`src/rtl/debounce_sync_if.sv`:
```
// Raw-input conditioner bundle: raw level and enable in,
// debounced level, edge pulses, toggle and busy out.
interface debounce_sync_if;
  logic raw_in;
  logic enable;
  logic clean;
  logic rise;
  logic fall;
  logic toggle;
  logic busy;

  modport master (
    output raw_in,
    output enable,
    input  clean,
    input  rise,
    input  fall,
    input  toggle,
    input  busy
  );

  modport slave (
    input  raw_in,
    input  enable,
    output clean,
    output rise,
    output fall,
    output toggle,
    output busy
  );
endinterface

```
`src/rtl/debounce_sync.sv`:
```
// Synchronise a raw asynchronous input, reject bounce shorter than
// DEBOUNCE_CYCLES and emit clean level, edge pulses and toggle.
module debounce_sync #(
  parameter int SYNC_STAGES     = 2,
  parameter int DEBOUNCE_CYCLES = 1000,
  parameter int CNT_W           = 16
) (
  input logic            clk,
  input logic            reset,
  debounce_sync_if.slave bus
);

  if (SYNC_STAGES < 2 || SYNC_STAGES > 4) begin : g_bad_sync
    $error("debounce_sync: SYNC_STAGES must be 2..4");
  end

  if (DEBOUNCE_CYCLES < 2 ||
      (64'(DEBOUNCE_CYCLES) - 64'd1) >= (64'd1 << CNT_W)) begin : g_bad_cnt
    $error("debounce_sync: DEBOUNCE_CYCLES-1 must fit in CNT_W bits");
  end

  localparam logic [CNT_W-1:0] LAST = CNT_W'(DEBOUNCE_CYCLES - 1);
  localparam logic [CNT_W-1:0] ONE  = CNT_W'(1);

  typedef enum logic [1:0] {
    IDLE_LO = 2'd0,
    WAIT_HI = 2'd1,
    IDLE_HI = 2'd2,
    WAIT_LO = 2'd3
  } state_t;

  logic [SYNC_STAGES-1:0] sync_q;
  logic                   s;

  state_t           state_q, state_n;
  logic [CNT_W-1:0] cnt_q, cnt_n;
  logic             clean_q, clean_n;
  logic             rise_q, rise_n;
  logic             fall_q, fall_n;
  logic             toggle_q, toggle_n;
  logic             busy_q, busy_n;

  assign s = sync_q[SYNC_STAGES-1];

  // Synchroniser chain, free-running regardless of enable.
  always_ff @(posedge clk or negedge reset) begin
    if (!reset) begin
      sync_q <= '0;
    end else begin
      sync_q <= {sync_q[SYNC_STAGES-2:0], bus.raw_in};
    end
  end

  // Next state, counter and registered outputs; enable=0 aborts waits.
  always_comb begin
    state_n  = state_q;
    cnt_n    = '0;
    clean_n  = clean_q;
    rise_n   = 1'b0;
    fall_n   = 1'b0;
    toggle_n = toggle_q;
    unique case (state_q)
      IDLE_LO: begin
        if (s && bus.enable) begin
          state_n = WAIT_HI;
          cnt_n   = ONE;
        end
      end
      WAIT_HI: begin
        if (!bus.enable || !s) begin
          state_n = IDLE_LO;
        end else if (cnt_q == LAST) begin
          state_n  = IDLE_HI;
          clean_n  = 1'b1;
          rise_n   = 1'b1;
          toggle_n = ~toggle_q;
        end else begin
          cnt_n = cnt_q + ONE;
        end
      end
      IDLE_HI: begin
        if (!s && bus.enable) begin
          state_n = WAIT_LO;
          cnt_n   = ONE;
        end
      end
      WAIT_LO: begin
        if (!bus.enable || s) begin
          state_n = IDLE_HI;
        end else if (cnt_q == LAST) begin
          state_n = IDLE_LO;
          clean_n = 1'b0;
          fall_n  = 1'b1;
        end else begin
          cnt_n = cnt_q + ONE;
        end
      end
      default: begin
        state_n = IDLE_LO;
      end
    endcase
    busy_n = (state_n == WAIT_HI) || (state_n == WAIT_LO);
  end

  // State register and registered outputs.
  always_ff @(posedge clk or negedge reset) begin
    if (!reset) begin
      state_q  <= IDLE_LO;
      cnt_q    <= '0;
      clean_q  <= 1'b0;
      rise_q   <= 1'b0;
      fall_q   <= 1'b0;
      toggle_q <= 1'b0;
      busy_q   <= 1'b0;
    end else begin
      state_q  <= state_n;
      cnt_q    <= cnt_n;
      clean_q  <= clean_n;
      rise_q   <= rise_n;
      fall_q   <= fall_n;
      toggle_q <= toggle_n;
      busy_q   <= busy_n;
    end
  end

  assign bus.clean  = clean_q;
  assign bus.rise   = rise_q;
  assign bus.fall   = fall_q;
  assign bus.toggle = toggle_q;
  assign bus.busy   = busy_q;

endmodule

```
`src/flat_wrapper.sv`:
```
// flat-port wrapper written by rule: the top's interface ports become plain ports
module debounce_sync_flat 
#(
  parameter int SYNC_STAGES     = 2,
  parameter int DEBOUNCE_CYCLES = 1000,
  parameter int CNT_W           = 16
)
  (clk, reset, bus_raw_in, bus_enable, bus_clean, bus_rise, bus_fall, bus_toggle, bus_busy);
  debounce_sync_if bus_i ();
  input logic clk;
  input logic reset;
  input wire logic [$bits(bus_i.raw_in)-1:0] bus_raw_in;
  input wire logic [$bits(bus_i.enable)-1:0] bus_enable;
  output wire logic [$bits(bus_i.clean)-1:0] bus_clean;
  output wire logic [$bits(bus_i.rise)-1:0] bus_rise;
  output wire logic [$bits(bus_i.fall)-1:0] bus_fall;
  output wire logic [$bits(bus_i.toggle)-1:0] bus_toggle;
  output wire logic [$bits(bus_i.busy)-1:0] bus_busy;
  assign bus_i.raw_in = bus_raw_in;
  assign bus_i.enable = bus_enable;
  assign bus_clean = bus_i.clean;
  assign bus_rise = bus_i.rise;
  assign bus_fall = bus_i.fall;
  assign bus_toggle = bus_i.toggle;
  assign bus_busy = bus_i.busy;
  debounce_sync #(.SYNC_STAGES(SYNC_STAGES), .DEBOUNCE_CYCLES(DEBOUNCE_CYCLES), .CNT_W(CNT_W)) u_core (.clk(clk), .reset(reset), .bus(bus_i));
endmodule
```
`config.mk`:
```
export PLATFORM = ihp-sg13g2
export DESIGN_NAME = debounce_sync_flat
export DESIGN_NICKNAME = d
export VERILOG_FILES = /design/src/rtl/debounce_sync_if.sv /design/src/rtl/debounce_sync.sv /design/src/flat_wrapper.sv
export SDC_FILE = /design/constraint.sdc
export NUM_CORES = 1
export LEC_CHECK = 0
export ABC_AREA = 1
export BUFFER_PORTS_ARGS = -buffer_cell sg13g2_buf_2
export CORE_MARGIN = 24
export CORE_UTILIZATION = 35
export CTS_CLUSTER_SIZE = 7
export DETAILED_ROUTE_END_ITERATION = 7
export GPL_ROUTABILITY_DRIVEN = 0
export PLACE_DENSITY = 0.57
export SYNTH_ARGS = -nofsm -noshare
export SYNTH_HDL_FRONTEND = slang
export SYNTH_SLANG_ARGS = --single-unit
```
`constraint.sdc`:
```
create_clock -name clk -period 3.3 [get_ports clk]
set_clock_uncertainty 0.15 [all_clocks]
set_input_delay 0.165 -clock clk [delete_from_list [all_inputs] [get_ports clk]]
set_output_delay 0.165 -clock clk [all_outputs]
set_load 0.02 [all_outputs]
```
==> flow_metrics.tcl, run 1 <==
set metrics [dict create \
    status "finished, final reports clean" \
    power_leakage_nw 188.8 \
    fin_tns_setup_ps 0 \
    final_common_cell "dfrbpq_1" \
    grt_util_all_layers_pct 2.758 \
    final_cell_mix "24 x dfrbpq_1, 19 x nor2_1, 17 x inv_1" \
    rsz0062_at_grt "false" \
    grt_pass1_wl_um 4392 \
    synth_seq_cells 24 \
    antenna_found_initial 0 \
    final_max_slew_viol_count 0 \
    reg2reg_setup_slack_ps 1830 \
    die_x_um 121.3 \
    overflow 0 \
    cts.clk_slew.worst_paths_ps 40 \
    ioPinCount 9 \
    end_kind "flop" \
    cts-root-buf "buf_4" \
    htreeDepth 2 \
    num_vias 741 \
    crit_type "flop to flop" \
    vias_per_cell 5.835 \
    final_nets 133 \
    regArea_um2 1176 \
    fin_cells 127 \
    relSlewSlack_pct 87.66 \
    placed_area_um2 1976 \
    drt_pass1_iterations 4 \
    initial_utilization_pct 37.90 \
    clockPowerShare_pct 21.5 \
    post-place-cells 121 \
    worst_pin_slew_ps 309.4 \
    grt_pass1_vias 775 \
    drt_iter0_drc 25 \
    crit_start "u_core.cnt_q[0]" \
    ir_drop_mv 1.202 \
    swShare_pct 12.88 \
    clockBufferDepth 2 \
    hp-class "input pin to async pin" \
    die_h_um 121.3 \
    syn_area_um2 1882 \
    hold_viol_final 0 \
    start_kind "flop" \
    grt_max_degree 9 \
    p_sw_mw 0.06743 \
    layout-drive-gt1-share_pct 13.39 \
    place.port_buffers 8 \
    p_int_mw 0.4559 \
    die-area_um2 14720 \
    hpwl_um 1974 \
    drv_fanout 0 \
    worst-path-max-fanout 4 \
    diodes 0 \
    yosysWarnings 1 \
    reg2reg_to "u_core.cnt_q[15]" \
    reg2reg_depth 7 \
    cts.sink_count 24 \
    taps 0 \
    wl_per_cell_um 19.94 \
    numCtsBuffers 5 \
    area_delta_synth_final_pct 9.740 \
    synth_nets 114 \
    regToRegStartpoint "u_core.cnt_q[0]" \
    drtAntennaViolNets 0 \
    core_um2 4964 \
    multiInputGateArea_um2 613.3 \
    synthDistinctLibCells 16 \
    cts_tree "done" \
    fill_cells 303 \
    required_ps 3220 \
    drc 0 \
    whs_ps 22.24 \
    fp-row-count 18 \
    period_share_pct 44.48 \
    pwr-share-comb_pct 2.6 \
    setup_viol 0 \
    clk_latency_ps 190 \
    postSynthAreaPerCell_um2 17.10 \
    max_freq_mhz 681.2 \
    final_area_um2 2065 \
    synth_cells 110 \
    worstPathArrival_ps 1390 \
    cap_violations 0 \
    synth.yosys.seq_area_share_pct 62.49 \
    drt-total-wl_um 2533 \
    powerDensity_nw_per_um2 253.6 \
    min_period_ps 1468 \
    p_seq_share_pct 75.9 \
]
[layer usage]
layer,vias up,track usage (%),wire length [um],share of wire (%)
Metal5,-,0,0,0
Metal4,0,0,32,1.3
Metal3,10,4.755,1176,46
Metal2,319,6.465,1324,52
Metal1,412,-,-,-
[power groups by stage]
stage	clock (mW)	sequential, mW	combinational [mW]
after floorplan	0	0.403	0.00402
after global placement	0	0.402	0.0129
after detailed placement	0	0.402	0.0132
after CTS	0.116	0.397	0.0140
after global routing	0.126	0.397	0.0155
final	0.113	0.397	0.0136
[synth_stat cells]
| cell | n | area share (%) |
|---|---|---|
| nand2b_2 | 1 | 0.77 |
| o21ai_1 | 3 | 1.4 |
| inv_1 | 17 | 4.9 |
| a21oi_1 | 3 | 1.4 |
| nor4_1 | 2 | 1.2 |
| nand2b_1 | 3 | 1.4 |
| nor3_2 | 2 | 1.7 |
| nor3_1 | 16 | 7.7 |
| nor2b_1 | 4 | 1.9 |
| xor2_1 | 1 | 0.77 |
| nand4_1 | 2 | 1.2 |
| nand3_1 | 4 | 1.9 |
| nor2_1 | 19 | 7.3 |
| nor2b_2 | 1 | 0.68 |
| dfrbpq_1 | 24 | 62 |
| nand2_1 | 8 | 3.1 |
[layout make-up]
class	instances	share of cell area, %
repair buffers	12	5.360
multi-input cells	69	29.70
inverters	17	4.482
flip-flops and latches	24	56.94
clock buffers	5	3.515
[worst max-delay path, cell delays in order (launching register included)]
cell and delay (ps):
dfrbpq_1 210, nand3_1 150, nor3_2 140, nand4_1 240, nor3_2 170, nand3_1 150, nand2b_2 50, nor2b_2 90
[kinds of logic after synthesis]
family	after synthesis	synth area share (%)
buffers and inverters	17	4.918
xor gates and xnor gates	1	0.7715
AOI/OAI and AO/OA	6	2.893
DFF	24	62.49
and+or+nand+nor	62	28.93
[sequential cells by signal (all words and copies together), names as in the netlist]
register	cells
u_core.bus.clean	1
u_core.bus.fall	1
u_core.bus.rise	1
u_core.bus.toggle	1
u_core.cnt_q	16
u_core.state_q	2
u_core.sync_q	2
[worst max path at each step]
stage	end	slack, ps	cells after the start
floorplan	u_core.cnt_q[15]	2000	7
finish	u_core.cnt_q[15]	1830	7
global placement	u_core.cnt_q[15]	1900	7
global route	u_core.cnt_q[15]	1710	7
detailed placement	u_core.cnt_q[15]	1820	7
CTS	u_core.cnt_q[15]	1820	7
[through the flow]
step                      worst slack (ps)  total power, mW  utilization (%)
after CTS                             1819           0.5275            41.59
after detailed placement              1822           0.4152            39.80
after global routing                  1712           0.5388            41.59
after global placement                1902           0.4148            39.80
final                                 1832           0.5235            41.59
after floorplan                       2002           0.4070                -
[timing repair]
item	4_1_cts	5_1_grt
hold buffers	1	0
endpoints found under the hold margin	1	0
resized for setup	0	0
setup buffers	0	0
setup endpoints to repair	0	0
(Power assumes the default switching activity.)
==> run 2, diff against run 1 <==
- PLACE_DENSITY: 0.57 -> 0.59
- clock period: 3.3 -> 1.2 ns (I/O delays scaled with it)
==> flow_metrics.tcl, run 2 (synthesis gave the netlist of run 1 again) <==
set metrics [dict create \
    status "finished with violations" \
    violations "hold timing, setup timing" \
    grt_max_degree 9 \
    fill_cells 290 \
    grt_pass1_vias 926 \
    required_ps 1130 \
    fp-row-count 18 \
    min_period_ps 1256 \
    slowest_delay_ps 190 \
    ioPinCount 9 \
    crit_type "flop to flop" \
    area_delta_synth_final_pct 33.37 \
    swShare_pct 13.45 \
    drv_fanout 0 \
    p_sw_mw 0.2000 \
    wl_per_cell_um 17.15 \
    worst-path-max-fanout 3 \
    cts.clk_slew.worst_paths_ps 50 \
    regArea_um2 1178 \
    drt_iter0_drc 31 \
    die_x_um 121.3 \
    rsz0062_at_grt "true" \
    clockBufferDepth 2 \
    reg_top3 "u_core.cnt_q (16), u_core.state_q (2), u_core.sync_q (2)" \
    wl_metal2_um 1721 \
    grt_pass1_wl_um 4881 \
    grt_util_all_layers_pct 3.013 \
    cts-root-buf "buf_4" \
    top_register "u_core.cnt_q" \
    numCtsBuffers 5 \
    dp_slack_ps -141.7 \
    multiInputGateArea_um2 685.8 \
    metal3_wirelength_um 1266 \
    wl_metal4_um 13 \
    clockPowerShare_pct 23.5 \
    path_delay_family "simple AND/OR/NAND/NOR gates" \
    hold_viol_final 1 \
    vias_per_cell 5.211 \
    cp_cell_sequence "nand2_1 > nor2_1 > nand4_1 > buf_2 > nor3_2 > nand3_1 > nand2b_2 > nor2b_2" \
    path_buf_inv 1 \
    drc 0 \
    period_share_pct 104.6 \
    hp-class "input pin to flop" \
    start_kind "flop" \
    initial_utilization_pct 37.90 \
    largest_reg_flops 16 \
    overflow 0 \
    powerDensity_nw_per_um2 592.6 \
    final_common_cell "buf_1" \
    drt_pass1_iterations 4 \
    end_kind "flop" \
    drtAntennaViolNets 0 \
    relSlewSlack_pct 91.23 \
    cp_slowest_cell "dfrbpq_1" \
    diodes 0 \
    setup_viol 6 \
    ir_drop_mv 4.726 \
    pwr-share-comb_pct 3.1 \
    final_nets 178 \
    cts_tree "done" \
    core_um2 4964 \
    place.port_buffers 8 \
    clk_latency_ps 190 \
    num_vias 912 \
    drt-total-wl_um 3002 \
    htreeDepth 2 \
    power_leakage_nw 163.5 \
    layout-drive-gt1-share_pct 21.71 \
    final_max_slew_viol_count 0 \
    die-area_um2 14720 \
    cts.sink_count 24 \
    worstPathArrival_ps 1180 \
    fin_ws_ps -55.54 \
    final_cell_mix "46 x buf_1, 23 x dfrbpq_1, 15 x nor2_1" \
    whs_ps -0.7290 \
    worst_pin_slew_ps 219.9 \
    max_freq_mhz 796.5 \
    cap_violations 0 \
    die_h_um 121.3 \
    p_int_mw 1.287 \
    antenna_found_initial 0 \
    taps 0 \
    hpwl_um 2210 \
    p_seq_share_pct 73.4 \
]
[run 2: cell types whose count changed in the layout (fill, tap and decap cells not counted), sizes merged]
cell	previous run	this run
buf	16	63
dlygate4sd3	1	2
[run 2: worst paths after layout]
kind,startpoint,endpoint,slack (ps),cells past startpoint
min,bus_enable,u_core.bus.fall,-0.7,5
max,u_core.cnt_q[8],u_core.cnt_q[15],-60,8
max reg2reg,u_core.cnt_q[8],u_core.cnt_q[15],-60,8
min in group asynchronous,reset,u_core.sync_q[0],300,2
max in group asynchronous,reset,u_core.bus.rise,310,3
min reg2reg,u_core.sync_q[0],u_core.sync_q[1],50,0
[run 2: layout make-up]
| type | instances | area share (%) |
|---|---|---|
| inverters | 17 | 3.905 |
| clock buffers | 8 | 3.760 |
| multi-input cells | 69 | 27.33 |
| flip-flops and latches | 24 | 46.93 |
| repair buffers | 57 | 18.08 |
[run 2: repair_timing]
item	in CTS	in global routing
setup buffers	3	6
setup endpoints to repair	10	17
cloned	0	0
hold endpoints to repair	6	0
gates resized for setup	6	11
hold buffers	2	0
pin swaps	1	3
[run 2: routing by layer]
layer   global-route usage, %  share of wire [%]
Metal5                      0                  0
Metal4                      0               0.43
Metal3                  5.029                 42
Metal2                  7.277                 57
[run 2: tightest hold or removal path: stages]
cell    delay, ps
buf_2          60
inv_1          40
nor2_1         40
inv_1          60
nor3_2         50
[run 2: metrics by stage]
stage                     power (mW)  TNS [ps]  std cells  instance area, um^2  util (%)
after floorplan                1.120    -137.5        110                 1883         -
after CTS                      1.498    -210.1        170                 2424     48.83
after detailed placement       1.147    -497.0        157                 2244     45.21
after global routing           1.531     -1425        175                 2509     50.55
final                          1.487    -146.2        175                 2509     50.55
after global placement         1.145    -350.8        157                 2244     45.21
[run 2: power groups by stage]
stage | clock network [mW] | logic (mW) | registers, mW
global route | 0.390 | 0.0499 | 1.09
finish | 0.350 | 0.0454 | 1.09
CTS | 0.361 | 0.0461 | 1.09
floorplan | 0 | 0.0110 | 1.11
detailed placement | 0 | 0.0414 | 1.11
global placement | 0 | 0.0405 | 1.10
==> run 3, diff against run 2 <==
- BUFFER_PORTS_ARGS: -buffer_cell sg13g2_buf_2 -> unset
- DONT_BUFFER_PORTS: unset -> 1
- PLACE_DENSITY: 0.59 -> 0.57
==> flow_metrics.tcl, run 3 (synthesis gave the netlist of run 1 again) <==
set metrics [dict create \
    drt_iter0_drc 45 \
    fp-row-count 18 \
    clockBufferDepth 2 \
    setup_viol 15 \
    initial_utilization_pct 37.90 \
    fin_ws_ps -93.75 \
    layout-drive-gt1-share_pct 26.19 \
    drt-total-wl_um 3139 \
    swShare_pct 13.71 \
    largest_reg_flops 16 \
    num_vias 879 \
    wl_per_cell_um 18.68 \
    regToRegStartpoint "u_core.cnt_q[1]" \
    placed_area_um2 2134 \
    final_max_slew_viol_count 0 \
    final_cell_mix "42 x buf_1, 23 x dfrbpq_1, 14 x nor2_1" \
    vias_per_cell 5.232 \
    status "finished with violations" \
    drv_fanout 0 \
    diodes 0 \
    reg2reg_depth 8 \
    relSlewSlack_pct 91.13 \
    fin_tns_setup_ps -644.2 \
    final_nets 171 \
    overflow 0 \
    power_leakage_nw 162.1 \
    p_int_mw 1.284 \
    cts_tree "done" \
    start_kind "flop" \
    hold_depth 0 \
    grt_max_degree 25 \
    end_kind "flop" \
    cts.sink_count 24 \
    antenna_found_initial 0 \
    ir_drop_mv 3.074 \
    pwr-share-comb_pct 2.7 \
    required_ps 1120 \
    area_delta_synth_final_pct 34.72 \
    reg_top3 "u_core.cnt_q (16), u_core.state_q (2), u_core.sync_q (2)" \
    final_common_cell "buf_1" \
    drt_pass1_iterations 4 \
    top_register "u_core.cnt_q" \
    drtAntennaViolNets 0 \
    worst_pin_slew_ps 222.4 \
    max_freq_mhz 772.9 \
    fill_cells 293 \
    reg2reg_setup_slack_ps -90 \
    clockPowerShare_pct 23.8 \
    powerDensity_nw_per_um2 587.3 \
    cts-root-buf "buf_4" \
    ioPinCount 9 \
    fin_cells 168 \
    rsz0062_at_grt "true" \
    place.port_buffers 0 \
    final_area_um2 2535 \
    numCtsBuffers 5 \
    min_period_ps 1294 \
    core_um2 4964 \
    final_util_pct 51.06 \
    min_to "u_core.sync_q[1]" \
    cap_violations 0 \
    clk_latency_ps 190 \
    hp-class "flop to flop" \
    dp_slack_ps -96.94 \
    hpwl_um 2085 \
    grt_pass1_wl_um 4989 \
    period_share_pct 107.8 \
    hold_viol_final 0 \
    worstPathArrival_ps 1210 \
    cts.clk_slew.worst_paths_ps 50 \
    taps 0 \
    p_seq_share_pct 73.5 \
    htreeDepth 2 \
    p_sw_mw 0.2040 \
    worst-path-max-fanout 2 \
    crit_type "flop to flop" \
    drc 0 \
    post-place-cells 144 \
    reg2reg_to "u_core.cnt_q[14]" \
    grt_pass1_vias 891 \
    violations "setup timing" \
    die_h_um 121.3 \
    grt_util_all_layers_pct 3.161 \
    die-area_um2 14720 \
    die_x_um 121.3 \
    worstHoldStart "u_core.sync_q[0]" \
]
==> run 3: cell count changes in the layout (fill, tap and decap cells not counted), moves of 2 or more <==
cell | before | now
buf_1 | 46 | 42
buf_4 | 5 | 7
inv_2 | 3 | 6
nor3_1 | 13 | 8
inv_1 | 14 | 11
nor3_2 | 5 | 10
buf_2 | 12 | 5
==> run 3: timing repair <==
action / CTS / global route
setup endpoints to repair: 10 / 17
pin swaps: 2 / 5
setup buffers: 7 / 3
gates resized for setup: 10 / 23
endpoints found under the hold margin: 29 / 0
hold buffers: 3 / 0
==> run 3: final cells by class <==
type | instances | area (um^2) | area share, %
Sequential cell | 24 | 1178 | 46.46
Multi-Input combinational cell | 69 | 729.4 | 28.78
Timing Repair Buffer | 50 | 430.0 | 16.96
Inverter | 17 | 103.4 | 4.080
Clock buffer | 8 | 94.35 | 3.722
==> run 3: critical path: stages, from the launching register on <==
cell and delay (ps):
dfrbpq_1 190, nand3_1 130, nor3_2 130, nand4_1 110, buf_2 110, buf_4 80, nor4_2 150, o21ai_1 90
nor2b_1 50
==> run 3: layer usage <==
metal	up-vias	wire length [um]	GRT usage, %
Metal4	0	48	0
Metal5	-	0	0
Metal1	492	-	-
Metal3	12	1335	5.402
Metal2	375	1755	7.472
==> run 3: worst max-delay path by stage <==
stage | startpoint | to | slack (ps) | cells past startpoint
after floorplan | u_core.cnt_q[0] | u_core.cnt_q[15] | -90 | 7
after detailed placement | u_core.cnt_q[7] | u_core.cnt_q[15] | -100 | 8
after CTS | u_core.cnt_q[2] | u_core.cnt_q[15] | -80 | 8
final | u_core.cnt_q[1] | u_core.cnt_q[14] | -90 | 8
after global placement | u_core.cnt_q[8] | u_core.cnt_q[15] | -70 | 8
after global routing | u_core.cnt_q[1] | u_core.cnt_q[15] | -220 | 9
==> run 3: stage by stage <==
step / total power [mW] / hold slack [ps]
after floorplan: 1.120 / -57.77
after global placement: 1.129 / -57.50
after detailed placement: 1.129 / -57.39
after CTS: 1.496 / 52.12
after global routing: 1.534 / 56.17
final: 1.489 / 49.48
==> run 3: power by group through the flow <==
stage / sequential, mW / combinational, mW / clock, mW
global placement: 1.11 / 0.0198 / 0
detailed placement: 1.11 / 0.0201 / 0
global route: 1.09 / 0.0452 / 0.395
floorplan: 1.11 / 0.0110 / 0
CTS: 1.09 / 0.0364 / 0.365
finish: 1.09 / 0.0404 / 0.354
